The PDK used here is ASAP7 with modified .lib files: the timing, capacitance and power values were changed, while the .lef, .gds and wire RC files are unchanged. All results below are for the modified .lib, and differ from what the original PDK gives.

===== src/rtl/xs3_to_bin_acc.sv =====
// Excess-3 digit stream to binary accumulator.
// Collects up to NDIGITS excess-3 digits (MSD first) into a binary word via
// acc*10 + d. The result is presented on a valid/ready port with error flags.
module xs3_to_bin_acc #(
    parameter int unsigned NDIGITS = 4,
    parameter int unsigned OUT_W   = 14,
    parameter int unsigned CNT_W   = $clog2(NDIGITS + 1)
) (
    input  logic             clk,
    input  logic             rst,
    input  logic             in_valid,
    output logic             in_ready,
    input  logic [4:0]       in_xs3,
    input  logic             in_last,
    output logic             out_valid,
    input  logic             out_ready,
    output logic [OUT_W-1:0] out_bin,
    output logic [CNT_W-1:0] out_digits,
    output logic [1:0]       out_err
);

    typedef enum logic [0:0] {StAcc, StHold} state_e;

    state_e             state_q, state_d;
    logic [OUT_W-1:0]   acc_q, acc_d;
    logic [CNT_W-1:0]   cnt_q, cnt_d;
    logic               err0_q, err0_d;
    logic [OUT_W-1:0]   out_bin_q, out_bin_d;
    logic [CNT_W-1:0]   out_digits_q, out_digits_d;
    logic [1:0]         out_err_q, out_err_d;

    logic               accept;
    logic               out_accept;
    logic               dig_legal;
    logic [4:0]         dig_val;
    logic [OUT_W-1:0]   acc_step;
    logic [CNT_W-1:0]   cnt_step;
    logic               err0_step;
    logic               frame_end;

    assign accept     = in_valid && in_ready;
    assign out_accept = out_valid && out_ready;

    // Digit decode and multiply-by-10-and-add step.
    always_comb begin
        dig_legal = (in_xs3 >= 5'd3) && (in_xs3 <= 5'd12);
        dig_val   = dig_legal ? (in_xs3 - 5'd3) : 5'd0;
        acc_step  = {acc_q[OUT_W-4:0], 3'b000} + {acc_q[OUT_W-2:0], 1'b0} + OUT_W'(dig_val);
        cnt_step  = cnt_q + CNT_W'(1);
        err0_step = err0_q | ~dig_legal;
        frame_end = accept && (in_last || (cnt_step == CNT_W'(NDIGITS)));
    end

    // State register plus datapath registers.
    always_ff @(posedge clk or posedge rst) begin
        if (rst) begin
            state_q      <= StAcc;
            acc_q        <= '0;
            cnt_q        <= '0;
            err0_q       <= 1'b0;
            out_bin_q    <= '0;
            out_digits_q <= '0;
            out_err_q    <= '0;
        end else begin
            state_q      <= state_d;
            acc_q        <= acc_d;
            cnt_q        <= cnt_d;
            err0_q       <= err0_d;
            out_bin_q    <= out_bin_d;
            out_digits_q <= out_digits_d;
            out_err_q    <= out_err_d;
        end
    end

    // Next-state logic: ACC until a frame ends, HOLD until the result is taken.
    always_comb begin
        state_d = state_q;
        unique case (state_q)
            StAcc:   if (frame_end)  state_d = StHold;
            StHold:  if (out_accept) state_d = StAcc;
            default: state_d = StAcc;
        endcase
    end

    // Datapath next values: accumulate on accept, snapshot on frame end, clear on hand-off.
    always_comb begin
        acc_d        = acc_q;
        cnt_d        = cnt_q;
        err0_d       = err0_q;
        out_bin_d    = out_bin_q;
        out_digits_d = out_digits_q;
        out_err_d    = out_err_q;
        if (accept) begin
            acc_d  = acc_step;
            cnt_d  = cnt_step;
            err0_d = err0_step;
        end
        if (frame_end) begin
            out_bin_d    = acc_step;
            out_digits_d = cnt_step;
            // Truncation only when the digit limit, not in_last, closed the frame.
            out_err_d    = {~in_last, err0_step};
        end
        if (out_accept) begin
            acc_d  = '0;
            cnt_d  = '0;
            err0_d = 1'b0;
        end
    end

    // Handshake outputs decoded from state; in_ready held low while reset is asserted.
    always_comb begin
        in_ready  = 1'b0;
        out_valid = 1'b0;
        unique case (state_q)
            StAcc:   in_ready  = ~rst;
            StHold:  out_valid = 1'b1;
            default: ;
        endcase
    end

    assign out_bin    = out_bin_q;
    assign out_digits = out_digits_q;
    assign out_err    = out_err_q;

endmodule


===== config.mk =====
export PLATFORM = asap7
export DESIGN_NAME = xs3_to_bin_acc
export DESIGN_NICKNAME = d
export VERILOG_FILES = /design/src/rtl/xs3_to_bin_acc.sv
export SDC_FILE = /design/constraint.sdc
export NUM_CORES = 1
export LEC_CHECK = 0
export ABC_AREA = 1
export BC_NLDM_LIB_FILES = /design/modified/asap7sc7p5t_AO_RVT_FF_nldm_211120.lib /design/modified/asap7sc7p5t_INVBUF_RVT_FF_nldm_220122.lib /design/modified/asap7sc7p5t_OA_RVT_FF_nldm_211120.lib /design/modified/asap7sc7p5t_SIMPLE_RVT_FF_nldm_211120.lib /design/modified/asap7sc7p5t_SEQ_RVT_FF_nldm_220123.lib
export BUFFER_PORTS_ARGS = -buffer_cell BUFx4_ASAP7_75t_R
export CORE_MARGIN = 1
export CORE_UTILIZATION = 45
export CORNER = BC
export CTS_CLUSTER_SIZE = 28
export DETAILED_ROUTE_END_ITERATION = 10
export PLACE_DENSITY = 0.74
export SETUP_SLACK_MARGIN = 30.0
export SLEW_MARGIN = 20
export SYNTH_ARGS = -nofsm -noshare
export SYNTH_HDL_FRONTEND = slang
export SYNTH_SLANG_ARGS = --single-unit

===== constraint.sdc =====
# times in ps, capacitances in fF
create_clock -name clk -period 600 [get_ports clk]
set_input_delay 30 -clock clk [delete_from_list [all_inputs] [get_ports clk]]
set_output_delay 30 -clock clk [all_outputs]
set_load 2 [all_outputs]

===== asap7_excerpts/config.mk =====
# Some lines of asap7/config.mk
# The design's config.mk overrides what is set with ?=.
export DONT_USE_CELLS          = *x1p*_ASAP7* *xp*_ASAP7*
export DONT_USE_CELLS          += SDF* ICG*
export IO_PLACER_H             ?= M4
export IO_PLACER_V             ?= M5
export PLACE_DENSITY ?= 0.60
export MIN_ROUTING_LAYER       ?= M2
export MIN_CLK_ROUTING_LAYER   ?= M4
export MAX_ROUTING_LAYER       ?= M7

===== asap7_excerpts/tech.lef =====
# Some lines of asap7/lef/asap7_tech_1x_201209.lef
LAYER M2
  TYPE ROUTING ;
  DIRECTION HORIZONTAL ;
  WIDTH 0.018 ;
  PITCH 0.045 0.036 ;
END M2
LAYER M3
  TYPE ROUTING ;
  DIRECTION VERTICAL ;
  PITCH 0.036 ;
  WIDTH 0.018 ;
END M3
LAYER M4
  TYPE ROUTING ;
  DIRECTION HORIZONTAL ;
  PITCH 0.048 ;
  WIDTH 0.024 ;
END M4
LAYER M5
  TYPE ROUTING ;
  DIRECTION VERTICAL ;
  PITCH 0.048 ;
  WIDTH 0.024 ;
END M5
LAYER M6
  TYPE ROUTING ;
  DIRECTION HORIZONTAL ;
  PITCH 0.064 ;
  WIDTH 0.032 ;
END M6
LAYER M7
  TYPE ROUTING ;
  DIRECTION VERTICAL ;
  PITCH 0.064 ;
  WIDTH 0.032 ;
  TYPE ROUTING ;
  DIRECTION VERTICAL ;
END M7
# Some lines of asap7/lef/asap7sc7p5t_28_R_1x_220121a.lef
SITE asap7sc7p5t
  CLASS CORE ;
  SIZE 0.054 BY 0.270 ;
END asap7sc7p5t

===== asap7_excerpts/setRC.tcl =====
# Some lines of asap7/setRC.tcl
# kohm/um and fF/um, for estimates until the routed wires are extracted.
set_layer_rc -layer M2 -resistance 4.62311E-02 -capacitance 1.84542E-01
set_layer_rc -layer M3 -resistance 3.63251E-02 -capacitance 1.53955E-01
set_layer_rc -layer M4 -resistance 2.03083E-02 -capacitance 1.89434E-01
set_layer_rc -layer M5 -resistance 1.93005E-02 -capacitance 1.71593E-01
set_layer_rc -layer M6 -resistance 1.18619E-02 -capacitance 1.76146E-01
set_layer_rc -layer M7 -resistance 1.25311E-02 -capacitance 1.47030E-01
set_wire_rc -signal -resistance 3.23151E-02 -capacitance 1.73323E-01
set_wire_rc -clock -resistance 5.13971E-02 -capacitance 1.44549E-01

===== asap7_excerpts/modified/cells.lib =====
/* modified .lib (not the original values) */
/* Excerpt of the modified library that the flow read. Cells: for some kinds of gate, the type with
   the most total area after synthesis (run 1). It also covers part of the worst setup path after
   synthesis (run 1). Delay tables are given for some arcs of that path, cut to the rows and columns
   near its slews and loads. Of an arc's conditions, only those that set its delay on the path are
   kept. The other tables are samples, cut to their first index points. All files have the units and
   conditions of the first. Other cells, attributes and tables are omitted. */
/* /design/modified/asap7sc7p5t_AO_RVT_FF_nldm_211120.lib (modified) */
library (asap7sc7p5t_AO_RVT_FF_nldm_211120) {
  delay_model : table_lookup;
  capacitive_load_unit (1,ff);
  leakage_power_unit : "1pW";
  time_unit : "1ps";
  voltage_unit : "1V";
  input_threshold_pct_fall : 50;
  input_threshold_pct_rise : 50;
  nom_voltage : 0.77;
  output_threshold_pct_fall : 50;
  output_threshold_pct_rise : 50;
  slew_lower_threshold_pct_fall : 10;
  slew_lower_threshold_pct_rise : 10;
  slew_upper_threshold_pct_fall : 90;
  slew_upper_threshold_pct_rise : 90;
  lu_table_template (delay_template_7x7_x1) {
    variable_1 : input_net_transition;
    variable_2 : total_output_net_capacitance;
  }
  cell (AO21x1_ASAP7_75t_R) {
    area : 0.08748;
    leakage_power () {
      value : 82.0151;
    }
    pin (Y) {
      direction : output;
      function : "(A1 * A2) + (B)";
      timing () {
        related_pin : "A1";
        timing_sense : positive_unate;
        timing_type : combinational;
        cell_rise (delay_template_7x7_x1) {
          index_1 ("5, 10");
          index_2 ("0.72, 1.44");
          values ( \
            "11.075, 13.118", \
            "11.8635, 13.91" \
          );
        }
      }
    }
    pin (A1) {
      direction : input;
      capacitance : 0.477406;
      rise_capacitance : 0.477406;
      fall_capacitance : 0.47093;
    }
    pin (A2) {
      direction : input;
      capacitance : 0.488313;
      rise_capacitance : 0.488313;
      fall_capacitance : 0.488181;
    }
    pin (B) {
      direction : input;
      capacitance : 0.488537;
      rise_capacitance : 0.48265;
      fall_capacitance : 0.488537;
    }
  }
}
/* /design/modified/asap7sc7p5t_INVBUF_RVT_FF_nldm_220122.lib (modified) */
library (asap7sc7p5t_INVBUF_RVT_FF_nldm_211120) {
  lu_table_template (delay_template_7x7_x1) {
    variable_1 : input_net_transition;
    variable_2 : total_output_net_capacitance;
  }
  power_lut_template (power_template_7x7_x1) {
    variable_1 : input_transition_time;
    variable_2 : total_output_net_capacitance;
  }
  cell (BUFx2_ASAP7_75t_R) {
    area : 0.0729;
    leakage_power () {
      value : 81.7599;
    }
    pin (Y) {
      direction : output;
      function : "A";
    }
    pin (A) {
      direction : input;
      capacitance : 0.461634;
      rise_capacitance : 0.461634;
      fall_capacitance : 0.461365;
    }
  }
  cell (BUFx6f_ASAP7_75t_R) {
    area : 0.1458;
    pin (Y) {
      direction : output;
      function : "A";
      timing () {
        related_pin : "A";
        timing_sense : positive_unate;
        timing_type : combinational;
        cell_rise (delay_template_7x7_x1) {
          index_1 ("5, 10");
          index_2 ("2.88, 5.76, 11.52");
          values ( \
            "8.16111, 9.40116, 11.5455", \
            "9.3113, 10.5451, 12.6708" \
          );
        }
      }
    }
    pin (A) {
      direction : input;
      capacitance : 1.06653;
      rise_capacitance : 1.06653;
      fall_capacitance : 1.0637;
    }
  }
  cell (INVx1_ASAP7_75t_R) {
    area : 0.04374;
    leakage_power () {
      value : 53.8167;
    }
    pin (Y) {
      direction : output;
      function : "!A";
      timing () {
        related_pin : "A";
        timing_sense : negative_unate;
        timing_type : combinational;
        cell_rise (delay_template_7x7_x1) {
          index_1 ("5, 10, 20, 40");
          index_2 ("1.44, 2.88");
          values ( \
            "6.25288, 9.62597", \
            "7.71972, 11.0776", \
            "10.168, 14.1454", \
            "13.5399, 18.8678" \
          );
        }
      }
      internal_power () {
        related_pin : "A";
        rise_power (power_template_7x7_x1) {
          index_1 ("5, 10");
          index_2 ("0.72, 1.44");
          values ( \
            "0.0921073, 0.094862", \
            "0.0886835, 0.0903414" \
          );
        }
      }
    }
    pin (A) {
      direction : input;
      capacitance : 0.567484;
      rise_capacitance : 0.567453;
      fall_capacitance : 0.567484;
    }
  }
}
/* /design/modified/asap7sc7p5t_OA_RVT_FF_nldm_211120.lib (modified) */
library (asap7sc7p5t_OA_RVT_FF_nldm_211120) {
  lu_table_template (delay_template_7x7_x1) {
    variable_1 : input_net_transition;
    variable_2 : total_output_net_capacitance;
  }
  cell (OA21x2_ASAP7_75t_R) {
    area : 0.10206;
    pin (Y) {
      direction : output;
      function : "(A1 * B) + (A2 * B)";
      timing () {
        related_pin : "A1";
        timing_sense : positive_unate;
        timing_type : combinational;
        cell_fall (delay_template_7x7_x1) {
          index_1 ("5, 10");
          index_2 ("1.44, 2.88");
          values ( \
            "15.2899, 17.527", \
            "16.25, 18.4825" \
          );
        }
      }
    }
    pin (A1) {
      direction : input;
      capacitance : 0.544154;
      rise_capacitance : 0.536906;
      fall_capacitance : 0.544154;
    }
    pin (A2) {
      direction : input;
      capacitance : 0.570671;
      rise_capacitance : 0.570671;
      fall_capacitance : 0.57061;
    }
    pin (B) {
      direction : input;
      capacitance : 0.559962;
      rise_capacitance : 0.559962;
      fall_capacitance : 0.553742;
    }
  }
  cell (OAI21x1_ASAP7_75t_R) {
    area : 0.11664;
    leakage_power () {
      value : 75.0912;
    }
    pin (Y) {
      direction : output;
      function : "(!A1 * !A2) + (!B)";
    }
    pin (A1) {
      direction : input;
      capacitance : 1.0905;
      rise_capacitance : 1.0905;
      fall_capacitance : 1.07793;
    }
    pin (A2) {
      direction : input;
      capacitance : 0.94945;
      rise_capacitance : 0.948297;
      fall_capacitance : 0.94945;
    }
    pin (B) {
      direction : input;
      capacitance : 1.21342;
      rise_capacitance : 1.21288;
      fall_capacitance : 1.21342;
    }
  }
}
/* /design/modified/asap7sc7p5t_SIMPLE_RVT_FF_nldm_211120.lib (modified) */
library (asap7sc7p5t_SIMPLE_RVT_FF_nldm_250407) {
  lu_table_template (delay_template_7x7) {
    variable_1 : input_net_transition;
    variable_2 : total_output_net_capacitance;
  }
  power_lut_template (power_template_7x7) {
    variable_1 : input_transition_time;
    variable_2 : total_output_net_capacitance;
  }
  cell (AND3x1_ASAP7_75t_R) {
    area : 0.08748;
    cell_leakage_power : 54.81;
    leakage_power () {
      value : 54.81;
    }
    pin (Y) {
      direction : output;
      function : "(A * B * C)";
      timing () {
        related_pin : "C";
        timing_sense : positive_unate;
        timing_type : combinational;
        cell_rise (delay_template_7x7) {
          index_1 ("5, 10, 20");
          index_2 ("1.44, 2.88, 5.76");
          values ( \
            "13.6202, 16.6921, 22.2116", \
            "14.079, 17.1526, 22.6668", \
            "14.912, 17.994, 23.5184" \
          );
        }
      }
    }
    pin (A) {
      direction : input;
      capacitance : 0.620656;
      rise_capacitance : 0.619801;
      fall_capacitance : 0.620656;
    }
    pin (B) {
      direction : input;
      capacitance : 0.581825;
      rise_capacitance : 0.581825;
      fall_capacitance : 0.571212;
    }
    pin (C) {
      direction : input;
      capacitance : 0.613146;
      rise_capacitance : 0.613146;
      fall_capacitance : 0.601804;
    }
  }
  cell (FAx1_ASAP7_75t_R) {
    area : 0.20412;
    cell_leakage_power : 189.059;
    leakage_power () {
      value : 189.059;
    }
    pin (CON) {
      direction : output;
      function : "(!A * !B) + (!A * !CI) + (!B * !CI)";
      timing () {
        related_pin : "B";
        timing_sense : negative_unate;
        timing_type : combinational;
        when : "(A * !CI)";
        cell_fall (delay_template_7x7) {
          index_1 ("10, 20");
          index_2 ("0.72, 1.44, 2.88");
          values ( \
            "12.3441, 15.13, 20.5119", \
            "14.9814, 17.79, 23.2201" \
          );
        }
      }
    }
    pin (SN) {
      direction : output;
      function : "(A * B * !CI) + (A * !B * CI) + (!A * B * CI) + (!A * !B * !CI)";
    }
    pin (A) {
      direction : input;
      capacitance : 1.79809;
      rise_capacitance : 1.79809;
      fall_capacitance : 1.79643;
    }
    pin (B) {
      direction : input;
      capacitance : 1.97294;
      rise_capacitance : 1.97006;
      fall_capacitance : 1.97294;
    }
    pin (CI) {
      direction : input;
      capacitance : 1.45314;
      rise_capacitance : 1.45116;
      fall_capacitance : 1.45314;
    }
  }
  cell (NAND2x1_ASAP7_75t_R) {
    area : 0.08748;
    cell_leakage_power : 63.5298;
    leakage_power () {
      value : 63.5298;
    }
    pin (Y) {
      direction : output;
      function : "(!A) + (!B)";
      timing () {
        related_pin : "A";
        timing_sense : negative_unate;
        timing_type : combinational;
        cell_rise (delay_template_7x7) {
          index_1 ("5, 10");
          index_2 ("0.72, 1.44, 2.88");
          values ( \
            "6.97945, 8.78148, 12.2844", \
            "8.45458, 10.2674, 13.7941" \
          );
        }
      }
    }
    pin (A) {
      direction : input;
      capacitance : 0.873974;
      rise_capacitance : 0.873974;
      fall_capacitance : 0.846701;
    }
    pin (B) {
      direction : input;
      capacitance : 0.875246;
      rise_capacitance : 0.873941;
      fall_capacitance : 0.875246;
    }
  }
  cell (NOR2x1_ASAP7_75t_R) {
    area : 0.08748;
    cell_leakage_power : 77.5252;
    leakage_power () {
      value : 77.5252;
    }
    pin (Y) {
      direction : output;
      function : "(!A * !B)";
      timing () {
        related_pin : "A";
        timing_sense : negative_unate;
        timing_type : combinational;
        cell_rise (delay_template_7x7) {
          index_1 ("5, 10, 20");
          index_2 ("0.72, 1.44");
          values ( \
            "4.39324, 5.61638", \
            "5.18236, 6.44454", \
            "6.199, 7.70387" \
          );
        }
      }
      internal_power () {
        related_pin : "B";
        rise_power (power_template_7x7) {
          index_1 ("5, 10, 20");
          index_2 ("0.72, 1.44");
          values ( \
            "0.303044, 0.310047", \
            "0.295258, 0.301065", \
            "0.293882, 0.296828" \
          );
        }
      }
    }
    pin (A) {
      direction : input;
      capacitance : 0.838869;
      rise_capacitance : 0.810618;
      fall_capacitance : 0.838869;
    }
    pin (B) {
      direction : input;
      capacitance : 0.850226;
      rise_capacitance : 0.850226;
      fall_capacitance : 0.848717;
    }
  }
  cell (TIEHIx1_ASAP7_75t_R) {
    area : 0.04374;
    cell_leakage_power : 0.830252;
    leakage_power () {
      value : 0.830252;
    }
    pin (H) {
      direction : output;
      function : "1";
    }
  }
  cell (XNOR2x1_ASAP7_75t_R) {
    area : 0.17496;
    pin (Y) {
      direction : output;
      function : "(A * B) + (!A * !B)";
      timing () {
        related_pin : "B";
        timing_sense : positive_unate;
        timing_type : combinational;
        when : "A";
        cell_fall (delay_template_7x7) {
          index_1 ("5, 10");
          index_2 ("1.44, 2.88");
          values ( \
            "14.6864, 17.8859", \
            "16.3727, 19.5677" \
          );
        }
      }
    }
    pin (A) {
      direction : input;
      capacitance : 1.36179;
      rise_capacitance : 1.32563;
      fall_capacitance : 1.36179;
    }
    pin (B) {
      direction : input;
      capacitance : 1.37638;
      rise_capacitance : 1.36481;
      fall_capacitance : 1.37638;
    }
  }
  cell (XOR2x2_ASAP7_75t_R) {
    area : 0.16038;
    cell_leakage_power : 156.143;
    leakage_power () {
      value : 156.143;
    }
    pin (Y) {
      direction : output;
      function : "(A * !B) + (!A * B)";
    }
    pin (A) {
      direction : input;
      capacitance : 0.806619;
      rise_capacitance : 0.744162;
      fall_capacitance : 0.806619;
    }
    pin (B) {
      direction : input;
      capacitance : 0.876209;
      rise_capacitance : 0.876209;
      fall_capacitance : 0.870912;
    }
  }
}
/* /design/modified/asap7sc7p5t_SEQ_RVT_FF_nldm_220123.lib (modified) */
library (asap7sc7p5t_SEQ_RVT_FF_nldm_220123) {
  lu_table_template (delay_template_7x7) {
    variable_1 : input_net_transition;
    variable_2 : total_output_net_capacitance;
  }
  power_lut_template (passive_power_template_7x1) {
    variable_1 : input_transition_time;
  }
  cell (DFFASRHQNx1_ASAP7_75t_R) {
    area : 0.37908;
    leakage_power () {
      value : 327.954;
    }
    pin (QN) {
      direction : output;
      function : "IQN";
      timing () {
        related_pin : "CLK";
        timing_sense : non_unate;
        timing_type : rising_edge;
        cell_rise (delay_template_7x7) {
          index_1 ("5, 10");
          index_2 ("0.72, 1.44");
          values ( \
            "36.5745, 40.071", \
            "38.0744, 41.581" \
          );
        }
      }
    }
    pin (CLK) {
      direction : input;
      capacitance : 0.447805;
      rise_capacitance : 0.447805;
      fall_capacitance : 0.447633;
      internal_power () {
        when : "(!D * !RESETN * !SETN * !QN)";
        rise_power (passive_power_template_7x1) {
          index_1 ("5, 10");
          values ( \
            "0.2676, 0.263728" \
          );
        }
      }
    }
    pin (D) {
      direction : input;
      capacitance : 0.554852;
      rise_capacitance : 0.554852;
      fall_capacitance : 0.552255;
    }
    pin (RESETN) {
      direction : input;
      capacitance : 0.714589;
      rise_capacitance : 0.714589;
      fall_capacitance : 0.71227;
    }
    pin (SETN) {
      direction : input;
      capacitance : 1.03637;
      rise_capacitance : 1.03428;
      fall_capacitance : 1.03637;
    }
    ff (IQN,IQNN) {
      clear : "!SETN";
      clocked_on : "CLK";
      next_state : "!D";
      preset : "!RESETN";
    }
  }
}

(results with the modified .lib)
==> The excerpt's cells in the synthesized netlist (run 1) <==
{ "synth_cells_by_type": {"columns": ["cell", "count", "total_area_um2"], "rows": [
  ["DFFASRHQNx1", 37, 14.026],
  ["NOR2x1", 70, 6.124],
  ["INVx1", 63, 2.756],
  ["XOR2x2", 13, 2.085],
  ["AO21x1", 17, 1.487],
  ["XNOR2x1", 6, 1.050],
  ["OAI21x1", 8, 0.933],
  ["NAND2x1", 10, 0.875],
  ["AND3x1", 8, 0.700],
  ["FAx1", 3, 0.612],
  ["BUFx2", 7, 0.510],
  ["BUFx6f", 3, 0.437],
  ["OA21x2", 3, 0.306],
  ["TIEHIx1", 1, 0.044],
  ["other types (19)", 60, 8.558],
  ["all cells", 309, 40.503]
]} }

==> Slew, load and delay along the worst setup path after synthesis (run 1) <==
No wires, ideal clock.
{ "synth_path_start": {"path_kind": "in2reg", "port_arrival_ps": 30.0} }
{ "synth_arcs": {"columns": ["cell", "pins", "edges", "input_transition_ps", "fanout", "output_load_fF", "arc_delay_ps"], "rows": [
  ["BUFx6f", "A to Y", "rise to rise", 0.0, 6, 4.75, 7.8],
  ["NOR2x1", "B to Y", "rise to fall", 5.9, 2, 1.92, 5.8],
  ["NOR2x1", "A to Y", "fall to rise", 8.4, 1, 0.85, 5.1],
  ["NOR2x1", "B to Y", "rise to fall", 6.0, 3, 2.60, 6.8],
  ["OA211x2", "B to Y", "fall to fall", 10.6, 1, 1.45, 24.6],
  ["FAx1", "CI to CON", "fall to rise", 10.2, 3, 3.23, 25.7],
  ["FAx1", "CON to SN", "rise to fall", 47.1, 2, 1.52, 17.3],
  ["INVx1", "A to Y", "fall to rise", 27.1, 1, 1.97, 13.0],
  ["FAx1", "B to CON", "rise to fall", 16.2, 1, 0.57, 13.4],
  ["INVx1", "A to Y", "fall to rise", 16.2, 2, 1.49, 9.4],
  ["AND3x1", "C to Y", "rise to rise", 11.6, 2, 1.96, 15.3],
  ["NOR2x1", "B to Y", "rise to fall", 11.3, 2, 1.35, 5.8],
  ["OA21x2", "A1 to Y", "fall to fall", 7.4, 1, 1.38, 15.7],
  ["XNOR2x1", "B to Y", "fall to fall", 7.2, 2, 1.79, 16.2],
  ["OAI21x1", "A2 to Y", "fall to rise", 14.4, 1, 0.55, 8.2]
]} }
{ "synth_capture": {"t_arrival_ps": 220.3, "required_time_ps": 585.1, "slack_ps": 364.8} }

(results with the modified .lib)
==> results.py, run 1 <==
metrics = {
    "worst_setup_path": {
        "crit_cells": 8,
        "worst_path_max_delay_cell": "INVx1",
        "crit_type": "primary input to flop",
        "critical_path_arrival_ps": 310,
        "rr_endpoint": "out_digits[1]$_DFFE_PP0P_",
        "start_kind": "primary input",
        "path_common_cell": "INVx1",
        "crit_fanout": 38,
        "worstRegToRegCells": 7,
        "r2r_start": "state_q$_DFF_PP0_",
        "cp-end-kind": "flop",
        "cp_top_family": "buffers and inverters",
        "required_ps": 613,
        "rrSetupSlack_ps": 362,
        "path_cells": "BUFx4 -> INVx1 -> AND3x1 -> INVx1 -> NOR2x1 -> INVx1 -> OA21x2 -> INVx1",
        "crit_buf_inv": 5,
        "critPathCapture": "out_digits[1]$_DFFE_PP0P_",
        "cpPeakStageDelay_ps": 70,
        "critPathLaunch": "rst",
    },
    "drt": {
        "viasPerCell": 5.57,
        "via_count": 2451,
        "m2Wirelength_um": 239,
        "totalWireLength_um": 616,
        "drc": 0,
        "drtIter0Drc": 68,
        "wl_m4_um": 55,
        "antenna_left": 0,
        "wl_m3_um": 310,
        "wl_per_cell_um": 1.40,
        "dr.pass1.iters": 4,
    },
    "cts": {
        "root_buffer": "BUFx2",
        "cts_tree": "built",
        "ctsResizeCount": 0,
        "ctsHoldBuffers": 0,
        "clock-sinks": 37,
        "numCtsBuffers": 5,
        "insertion_delay_ps": 27,
        "htreeDepth": 2,
        "clk_pin_slew_ps": 17,
        "clock_path_buffers": 2,
        "postCtsSetupBuffers": 0,
    },
    "synthesis": {
        "netlist_instances": 309,
        "synthArstFlopShare": 1.00,
        "synth_fa_ha_area_frac": 0.0216,
        "synth.avg_cell_area_sq_um": 0.131,
        "synth_compound_area_frac": 0.141,
        "synth_comb_area_leader": "simple AND/OR/NAND/NOR gates",
        "yosysTopAreaCell": "DFFASRHQNx1",
        "ys_ff_latch": 37,
        "synthXorXnorAreaFrac": 0.120,
        "synth-simple-area-share": 0.273,
        "synth_warnings": 1,
        "syn_area_sq_um": 40.5,
        "synth_ff_type": "DFFASRHQNx1",
        "ys_types": 33,
        "ys_seq_area_frac": 0.346,
        "yosysTopAreaCellShare": 0.346,
        "synthTopCellsByArea": "DFFASRHQNx1 (35%), NOR2x1 (15%), INVx1 (6.8%)",
    },
    "cells_and_area": {
        "final_cell_mix": "NOR2x1 (70), INVx1 (63), DFFASRHQNx1 (37), TIEHIx1 (37), BUFx4 (30)",
        "utilization": 0.538,
        "diodes": 0,
        "drive_gt1_frac": 0.215,
        "fillers": 442,
        "final_common_cell": "NOR2x1",
        "area_delta_synth_final_pct": 15.3,
        "finalNetCount": 384,
    },
    "sta": {
        "period_minus_slack_ps": 296,
        "post-route-period-util": 0.494,
        "fmax_mhz": 3370,
        "setup_slack_ps": 304,
        "final-hold-violation-count": 0,
        "setup-tns-final_ps": 0,
        "rsz0062_at_grt": "no",
        "final-setup-viol-count": 0,
        "slew_headroom": 0.399,
        "clock_skew_ps": 2.00,
        "worst_pin_slew_ps": 192,
        "slew_violations": 0,
    },
    "pwr": {
        "peakVddDrop_mv": 2.72,
        "switching_share": 0.489,
        "p_leak_nw": 29.9,
        "powerDensity_nw_per_um2": 10300,
        "power_frac_seq": 0.302,
        "power.switching_w": 0.000234,
        "pwr-share-clk": 0.082,
        "p_comb_frac": 0.615,
        "internal_power_w": 0.000245,
    },
    "die": {
        "ios": 31,
        "die_w_um": 11.5,
        "dieArea_sq_um": 132,
        "rows": 34,
        "start_util": 0.467,
        "fp.dieH_um": 11.5,
        "core_sq_um": 86.8,
    },
    "run_status": {
        "status": "finished, final reports clean",
    },
    "place": {
        "detailed_place_hpwl_um": 526,
        "place_congestion": 0.523,
        "port_buffers": 30,
        "place_ws_ps": 275,
    },
    "global_route": {
        "grt_max_degree": 39,
        "grt_pass1_wl_um": 1070,
        "grtUsageTotal": 0.0606,
        "gr-total-overflow": 0,
        "grt_pass1_vias": 2341,
    },
    "min_path": {
        "hold_class": "primary input to flop",
    },
    "run": {
        "maxCapViolations": 0,
    },
}
-- sequential cells by signal, summed over array words and instances (netlist names) --
signal / count
acc_q: 13
cnt_q: 3
out_bin: 14
err0_q: 1
out_digits: 3
out_err: 2
state_q: 1
-- final cells by class --
class / count / area [sq um] / area share
clock buffers: 6 / 0.481 / 0.0103
clock inverters: 2 / 0.160 / 0.00343
inverters: 65 / 2.87 / 0.0615
multi-input cells: 195 / 22.5 / 0.482
flip-flops and latches: 37 / 14.0 / 0.300
well taps: 68 / 1.98 / 0.0425
tie cells: 37 / 1.62 / 0.0347
repair buffers: 30 / 3.06 / 0.0656
-- per-stage QoR --
stage	hold WS, ps	instances	power [W]	area, sq um
5_1_grt	15.0	440	0.000504	46.7
3_5_place_dp	40.2	432	0.000445	46.1
6_report	16.2	440	0.000479	46.7
3_3_place_gp	40.2	432	0.000444	46.1
4_1_cts	15.6	440	0.000484	46.7
2_1_floorplan	33.8	345	0.000393	42.1
-- power by group through the flow --
stage / logic (W) / registers [W] / clock network (W)
floorplan: 0.000254 / 0.000139 / 0
global placement: 0.000297 / 0.000147 / 0
detailed placement: 0.000298 / 0.000147 / 0
CTS: 0.000299 / 0.000145 / 0.0000400
global route: 0.000314 / 0.000148 / 0.0000419
finish: 0.000295 / 0.000145 / 0.0000394
-- cell families after synthesis --
logic type                 Yosys count
other                                1
and+or+nand+nor                    109
DFF                                 37
xor gates and xnor gates            29
buffers and inverters               76
adders and majority gates            5
AOI/OAI and AO/OA                   52
-- routing by layer --
metal,global-route usage,share of wire,vias up
M6,0,0,0
M2,0.144,0.39,1344
M7,0,0,-
M1,-,-,990
M3,0.119,0.50,100
M4,0.0207,0.089,17
M5,0.0115,0.018,0
-- worst min-delay path, delay by kind of cell --
| family | cells | cell delay (ps) |
|---|---|---|
| buf+inv | 1 | 11 |
| compound gates | 1 | 11 |
| simple gates | 1 | 4 |
-- cells in the mapped netlist, types with 2 or more instances --
library cell / instances
XOR2x1: 8
XNOR2x2: 2
FAx1: 3
INVx1: 63
NAND2x2: 2
OA21x2: 3
OAI22x1: 2
MAJx2: 2
BUFx6f: 3
XOR2x2: 13
NOR3x1: 7
OAI21x1: 8
XNOR2x1: 6
DFFASRHQNx1: 37
AO32x1: 4
INVx2: 2
OA22x2: 3
NOR2x1: 70
NOR3x2: 3
AOI21x1: 11
AND3x1: 8
BUFx2: 7
AND2x2: 4
AO21x1: 17
NOR2x2: 4
NAND2x1: 10
-- how the worst min path moves through the flow --
stage | from | end | slack, ps | depth (start not counted)
after floorplan | in_last | out_err[1]$_DFFE_PP0P_ | 34 | 2
after global placement | out_bin[11]$_DFFE_PP0P_ | out_bin[11]$_DFFE_PP0P_ | 40 | 3
after detailed placement | out_bin[10]$_DFFE_PP0P_ | out_bin[10]$_DFFE_PP0P_ | 40 | 3
after CTS | in_last | out_err[1]$_DFFE_PP0P_ | 16 | 3
after global routing | in_last | out_err[1]$_DFFE_PP0P_ | 15 | 3
final | in_last | out_err[1]$_DFFE_PP0P_ | 16 | 3
Power figures use the tool's default switching activity.
==> run 2, diff against run 1 <==
--- a/config.mk
+++ b/config.mk
@@ -13,7 +13,7 @@
 export CORNER = BC
 export CTS_CLUSTER_SIZE = 28
 export DETAILED_ROUTE_END_ITERATION = 10
-export PLACE_DENSITY = 0.74
+export PLACE_DENSITY = 0.77
 export SETUP_SLACK_MARGIN = 30.0
 export SLEW_MARGIN = 20
 export SYNTH_ARGS = -nofsm -noshare
==> constraint.sdc (replaced) <==
# times in ps, capacitances in fF
create_clock -name clk -period 256 [get_ports clk]
set_input_delay 12.8 -clock clk [delete_from_list [all_inputs] [get_ports clk]]
set_output_delay 12.8 -clock clk [all_outputs]
set_load 2 [all_outputs]
(results with the modified .lib)
==> run 2 against run 1 <==
Worst setup slack worse by 260 ps. Via count increased by 2.2%. Final cell count grew 2.3%. Die area is the same. Register-to-register slack got worse by 320 ps. Critical endpoint is now acc_q[10]$_DFFE_PP0P_. Critical path type is now flop to flop. Total power is 140% higher.
==> results.py, run 2 (synthesis gave the netlist of run 1 again) <==
metrics = {
    "cts": {
        "clock-sinks": 37,
        "cts_tree": "built",
        "clock_path_buffers": 2,
        "numCtsBuffers": 5,
        "insertion_delay_ps": 27,
        "htreeDepth": 2,
        "clk_pin_slew_ps": 18,
        "root_buffer": "BUFx2",
    },
    "sta": {
        "fmax_mhz": 4650,
        "final-setup-viol-count": 0,
        "slew_headroom": 0.785,
        "rsz0062_at_grt": "no",
        "final-hold-violation-count": 0,
        "clock_skew_ps": 2.43,
        "period_minus_slack_ps": 215,
        "slew_violations": 0,
        "worst_pin_slew_ps": 68.8,
        "setup-tns-final_ps": 0,
        "post-route-period-util": 0.840,
    },
    "worst_setup_path": {
        "rr_endpoint": "acc_q[10]$_DFFE_PP0P_",
        "crit_buf_inv": 3,
        "crit_cells": 10,
        "path_cells": "INVx1 -> FAx1 -> INVx1 -> FAx1 -> INVx1 -> AND3x1 -> NOR2x1 -> OA21x2 -> XNOR2x1 -> OAI21x1",
        "rrSetupSlack_ps": 41,
        "critical_path_arrival_ps": 228,
        "cp_top_family": "adder cells",
        "worstRegToRegCells": 10,
        "cp-end-kind": "flop",
        "start_kind": "flop",
        "critPathLaunch": "acc_q[2]$_DFFE_PP0P_",
        "required_ps": 270,
        "worst_path_max_delay_cell": "DFFASRHQNx1",
        "crit_fanout": 3,
        "r2r_start": "acc_q[2]$_DFFE_PP0P_",
        "cpPeakStageDelay_ps": 50,
        "crit_type": "flop to flop",
        "path_common_cell": "INVx1",
        "critPathCapture": "acc_q[10]$_DFFE_PP0P_",
    },
    "run_status": {
        "status": "finished, final reports clean",
    },
    "min_path": {
        "hold_class": "primary input to async pin",
    },
    "place": {
        "port_buffers": 30,
        "placed_cell_area_sq_um": 46.5,
        "place_congestion": 0.560,
        "detailed_place_hpwl_um": 534,
    },
    "die": {
        "ios": 31,
        "rows": 34,
        "fp.dieH_um": 11.5,
        "dieArea_sq_um": 132,
        "core_sq_um": 86.8,
        "start_util": 0.467,
        "die_w_um": 11.5,
    },
    "cells_and_area": {
        "diodes": 0,
        "area_delta_synth_final_pct": 17.2,
        "regArea_sq_um": 14.0,
        "fillers": 476,
        "final_cell_mix": "NOR2x1 (70), INVx1 (63), DFFASRHQNx1 (37), TIEHIx1 (37), BUFx4 (30)",
        "largest_register_ff_count": 14,
        "design_area_sq_um": 47.5,
        "drive_gt1_frac": 0.236,
        "utilization": 0.547,
        "finalNetCount": 394,
        "final_common_cell": "NOR2x1",
        "multi_input_area_sq_um": 22.5,
    },
    "pwr": {
        "peakVddDrop_mv": 5.70,
        "powerDensity_nw_per_um2": 24000,
        "p_leak_nw": 30.6,
    },
    "global_route": {
        "grtUsageTotal": 0.0650,
        "grt_pass1_wl_um": 1140,
        "grt_pass1_vias": 2454,
        "grt_max_degree": 38,
        "gr-total-overflow": 0,
    },
    "run": {
        "maxCapViolations": 0,
    },
    "drt": {
        "wl_per_cell_um": 1.46,
        "totalWireLength_um": 657,
        "drc": 0,
        "dr.pass1.iters": 3,
        "drtIter0Drc": 23,
        "antenna_left": 0,
        "via_count": 2506,
        "viasPerCell": 5.57,
    },
}
==> run 2: stage by stage <==
step / hold WS [ps] / total power (W) / setup WS [ps] / std cells
floorplan: 16.6 / 0.000921 / 38.0 / 345
global placement: 28.9 / 0.00104 / 25.7 / 437
detailed placement: 29.1 / 0.00105 / 20.0 / 437
CTS: 0.0965 / 0.00114 / 35.9 / 448
global route: 3.23 / 0.00119 / 33.3 / 450
finish: 2.22 / 0.00114 / 41.1 / 450
==> run 2: tightest hold or removal path, cell delays in order <==
cell	delay, ps
BUFx4	12
INVx1	5
BUFx3	23
==> run 2: power breakdown <==
part	switching, W	internal, W	leakage (nW)
Sequential	0.0000700	0.000259	7.08
Clock	0.0000722	0.0000191	0.420
Combinational	0.000414	0.000302	23.1
==> run 2: worst min path at each step <==
stage,startpoint,to,slack (ps),cells after the start
2_1_floorplan,in_last,out_err[1]$_DFFE_PP0P_,17,2
3_3_place_gp,in_last,out_err[1]$_DFFE_PP0P_,29,3
3_5_place_dp,in_last,out_err[1]$_DFFE_PP0P_,29,3
4_1_cts,out_ready,state_q$_DFF_PP0_,0.1,3
5_1_grt,rst,out_bin[3]$_DFFE_PP0P_,3,3
6_report,rst,state_q$_DFF_PP0_,2,3
==> run 2: layer usage <==
layer | routed length [um] | up-vias | GRT usage | share of wire
M4 | 55 | 12 | 0.0228 | 0.084
M6 | 0 | 0 | 0 | 0
M2 | 242 | 1384 | 0.139 | 0.37
M1 | - | 1012 | - | -
M5 | 8 | 0 | 0.0106 | 0.012
M3 | 350 | 98 | 0.142 | 0.53
M7 | 0 | - | 0 | 0
==> run 2: final cells by class <==
class                   instances  area share
multi-input cells             195       0.474
flip-flops and latches         37       0.296
repair buffers                 40      0.0820
inverters                      65      0.0605
well taps                      68      0.0418
tie cells                      37      0.0341
clock buffers                   5     0.00768
clock inverters                 3     0.00430
==> run 2: repair_timing <==
item,CTS,global route
setup buffers,1,1
pin swaps,1,1
hold buffers,2,1
resized for setup,0,0
endpoints found under the hold margin,4,2
setup endpoints to repair,5,4
==> run 3, diff against run 2 <==
==> constraint.sdc (replaced) <==
# times in ps, capacitances in fF
create_clock -name clk -period 190 [get_ports clk]
set_input_delay 9.5 -clock clk [delete_from_list [all_inputs] [get_ports clk]]
set_output_delay 9.5 -clock clk [all_outputs]
set_load 2 [all_outputs]
(results with the modified .lib)
==> run 3 against run 2 <==
Largest cell class unchanged. Core utilization up 3.6 points. Register-to-register slack worse by 51 ps. Critical path type unchanged. First-iteration DRC count up 87%. Sequential share of layout area down 1.8 points. Via count up 4.9%. Total power up 42%. Die area unchanged. Final cell count up 6.9%. Critical path depth up 1. Clock skew up 0.48 ps. The flow now finishes with violations (setup timing). Wire length up 3.5%.
==> results.py, run 3 (synthesis gave the netlist of run 1 again) <==
metrics = {
    "sta": {
        "final-setup-viol-count": 8,
        "period_minus_slack_ps": 200,
        "rsz0062_at_grt": "yes",
        "timing.hold.ws_ps": 2.91,
        "setup-tns-final_ps": -54.3,
        "slew_violations": 0,
        "setup_slack_ps": -9.81,
        "clock_skew_ps": 2.91,
        "slew_headroom": 0.795,
        "post-route-period-util": 1.05,
        "worst_pin_slew_ps": 65.5,
        "final-hold-violation-count": 0,
        "fmax_mhz": 5000,
    },
    "min_path": {
        "min-delay-start": "in_valid",
        "worst_hold_path.endpoint": "acc_q[1]$_DFFE_PP0P_",
        "hold_depth": 3,
        "hold_class": "primary input to flop",
    },
    "cts": {
        "clock-sinks": 37,
        "htreeDepth": 2,
        "clk_pin_slew_ps": 20,
        "root_buffer": "BUFx2",
        "clock_path_buffers": 2,
        "numCtsBuffers": 5,
        "insertion_delay_ps": 28,
        "cts_tree": "built",
    },
    "global_route": {
        "grt_max_degree": 38,
        "grt_pass1_wl_um": 1140,
        "grtUsageTotal": 0.0654,
        "grt_pass1_vias": 2591,
        "gr-total-overflow": 0,
    },
    "drt": {
        "dr.pass1.iters": 3,
        "antenna_left": 0,
        "via_count": 2630,
        "drc": 0,
        "drtIter0Drc": 43,
        "viasPerCell": 5.47,
        "wl_per_cell_um": 1.41,
        "totalWireLength_um": 680,
    },
    "cells_and_area": {
        "finalNetCount": 425,
        "drive_gt1_frac": 0.303,
        "largest_register_ff_count": 14,
        "utilization": 0.583,
        "fillers": 449,
        "final_common_cell": "NOR2x1",
        "final_cell_mix": "NOR2x1 (68), INVx1 (61), DFFASRHQNx1 (37), TIEHIx1 (37), BUFx3 (34)",
        "diodes": 0,
        "area_delta_synth_final_pct": 24.9,
    },
    "worst_setup_path": {
        "start_kind": "flop",
        "crit_type": "flop to flop",
        "crit_fanout": 2,
        "rr_endpoint": "acc_q[8]$_DFFE_PP0P_",
        "rrSetupSlack_ps": -10,
        "cp-end-kind": "flop",
        "r2r_start": "acc_q[2]$_DFFE_PP0P_",
        "critical_path_arrival_ps": 212,
        "worstRegToRegCells": 11,
        "required_ps": 203,
    },
    "die": {
        "start_util": 0.467,
        "core_sq_um": 86.8,
        "dieArea_sq_um": 132,
        "die_w_um": 11.5,
        "ios": 31,
        "fp.dieH_um": 11.5,
        "rows": 34,
    },
    "run_status": {
        "status": "complete, but fails checks",
        "violations": "setup timing",
    },
    "pwr": {
        "powerDensity_nw_per_um2": 31800,
        "p_leak_nw": 33.9,
        "peakVddDrop_mv": 9.27,
    },
    "place": {
        "detailed_place_hpwl_um": 541,
        "place_ws_ps": -20.5,
        "port_buffers": 30,
        "place_congestion": 0.547,
    },
    "run": {
        "maxCapViolations": 0,
    },
}
run 3: power by group:
part | switching (W) | internal [W] | leakage (nW)
clock network | 0.000103 | 0.0000278 | 0.527
logic | 0.000601 | 0.000461 | 26.3
registers | 0.0000688 | 0.000349 | 7.08
total | 0.000773 | 0.000837 | 33.9
run 3: routing by layer:
metal  routed length, um  global-route usage  vias up
M3                   370               0.144       99
M6                     0                   0        0
M5                    14              0.0155        0
M2                   250               0.135     1439
M7                     0                   0        -
M1                     -                   -     1075
M4                    45              0.0216       17
run 3: worst max-delay path, cell delays in order (launching register included):
cell,delay [ps]
DFFASRHQNx1,44
INVx1,11
FAx1,33
INVx1,11
FAx1,14
INVx1,9
AND3x1,12
NOR3x1,7
NOR2x2,6
XOR2x1,19
BUFx3,11
OAI22x1,7
run 3: how the worst max path moves through the flow:
stage                     slack (ps)                     to  depth (start not counted)                  from
after detailed placement         -20  acc_q[10]$_DFFE_PP0P_                         14             in_xs3[3]
after global routing             -18   acc_q[8]$_DFFE_PP0P_                         11  acc_q[2]$_DFFE_PP0P_
final                            -10   acc_q[8]$_DFFE_PP0P_                         11  acc_q[2]$_DFFE_PP0P_
after floorplan                  -20  acc_q[10]$_DFFE_PP0P_                         14             in_xs3[0]
after CTS                        -11  acc_q[10]$_DFFE_PP0P_                         10  acc_q[2]$_DFFE_PP0P_
after global placement           -18  acc_q[10]$_DFFE_PP0P_                         14             in_xs3[3]
run 3: what timing repair did:
action	4_1_cts	5_1_grt
hold buffers	4	0
resized for setup	4	0
hold endpoints to repair	21	0
pin swaps	8	6
setup buffers	3	1
setup endpoints to repair	21	21
run 3: cell type report:
type,count,area [sq um],area share
clock buffer,5,0.365,0.00720
clock inverter,3,0.262,0.00519
inverter,65,2.90,0.0573
multi-input combinational,195,22.7,0.448
sequential,37,14.0,0.277
tap,68,1.98,0.0392
tie,37,1.62,0.0320
timing repair buffer,71,6.77,0.134
run 3: per-stage QoR:
stage	cells	total power, W	cell area, sq um
floorplan	345	0.00125	42.4
global placement	465	0.00146	49.2
detailed placement	465	0.00147	49.2
CTS	480	0.00161	50.5
global route	481	0.00169	50.6
finish	481	0.00161	50.6
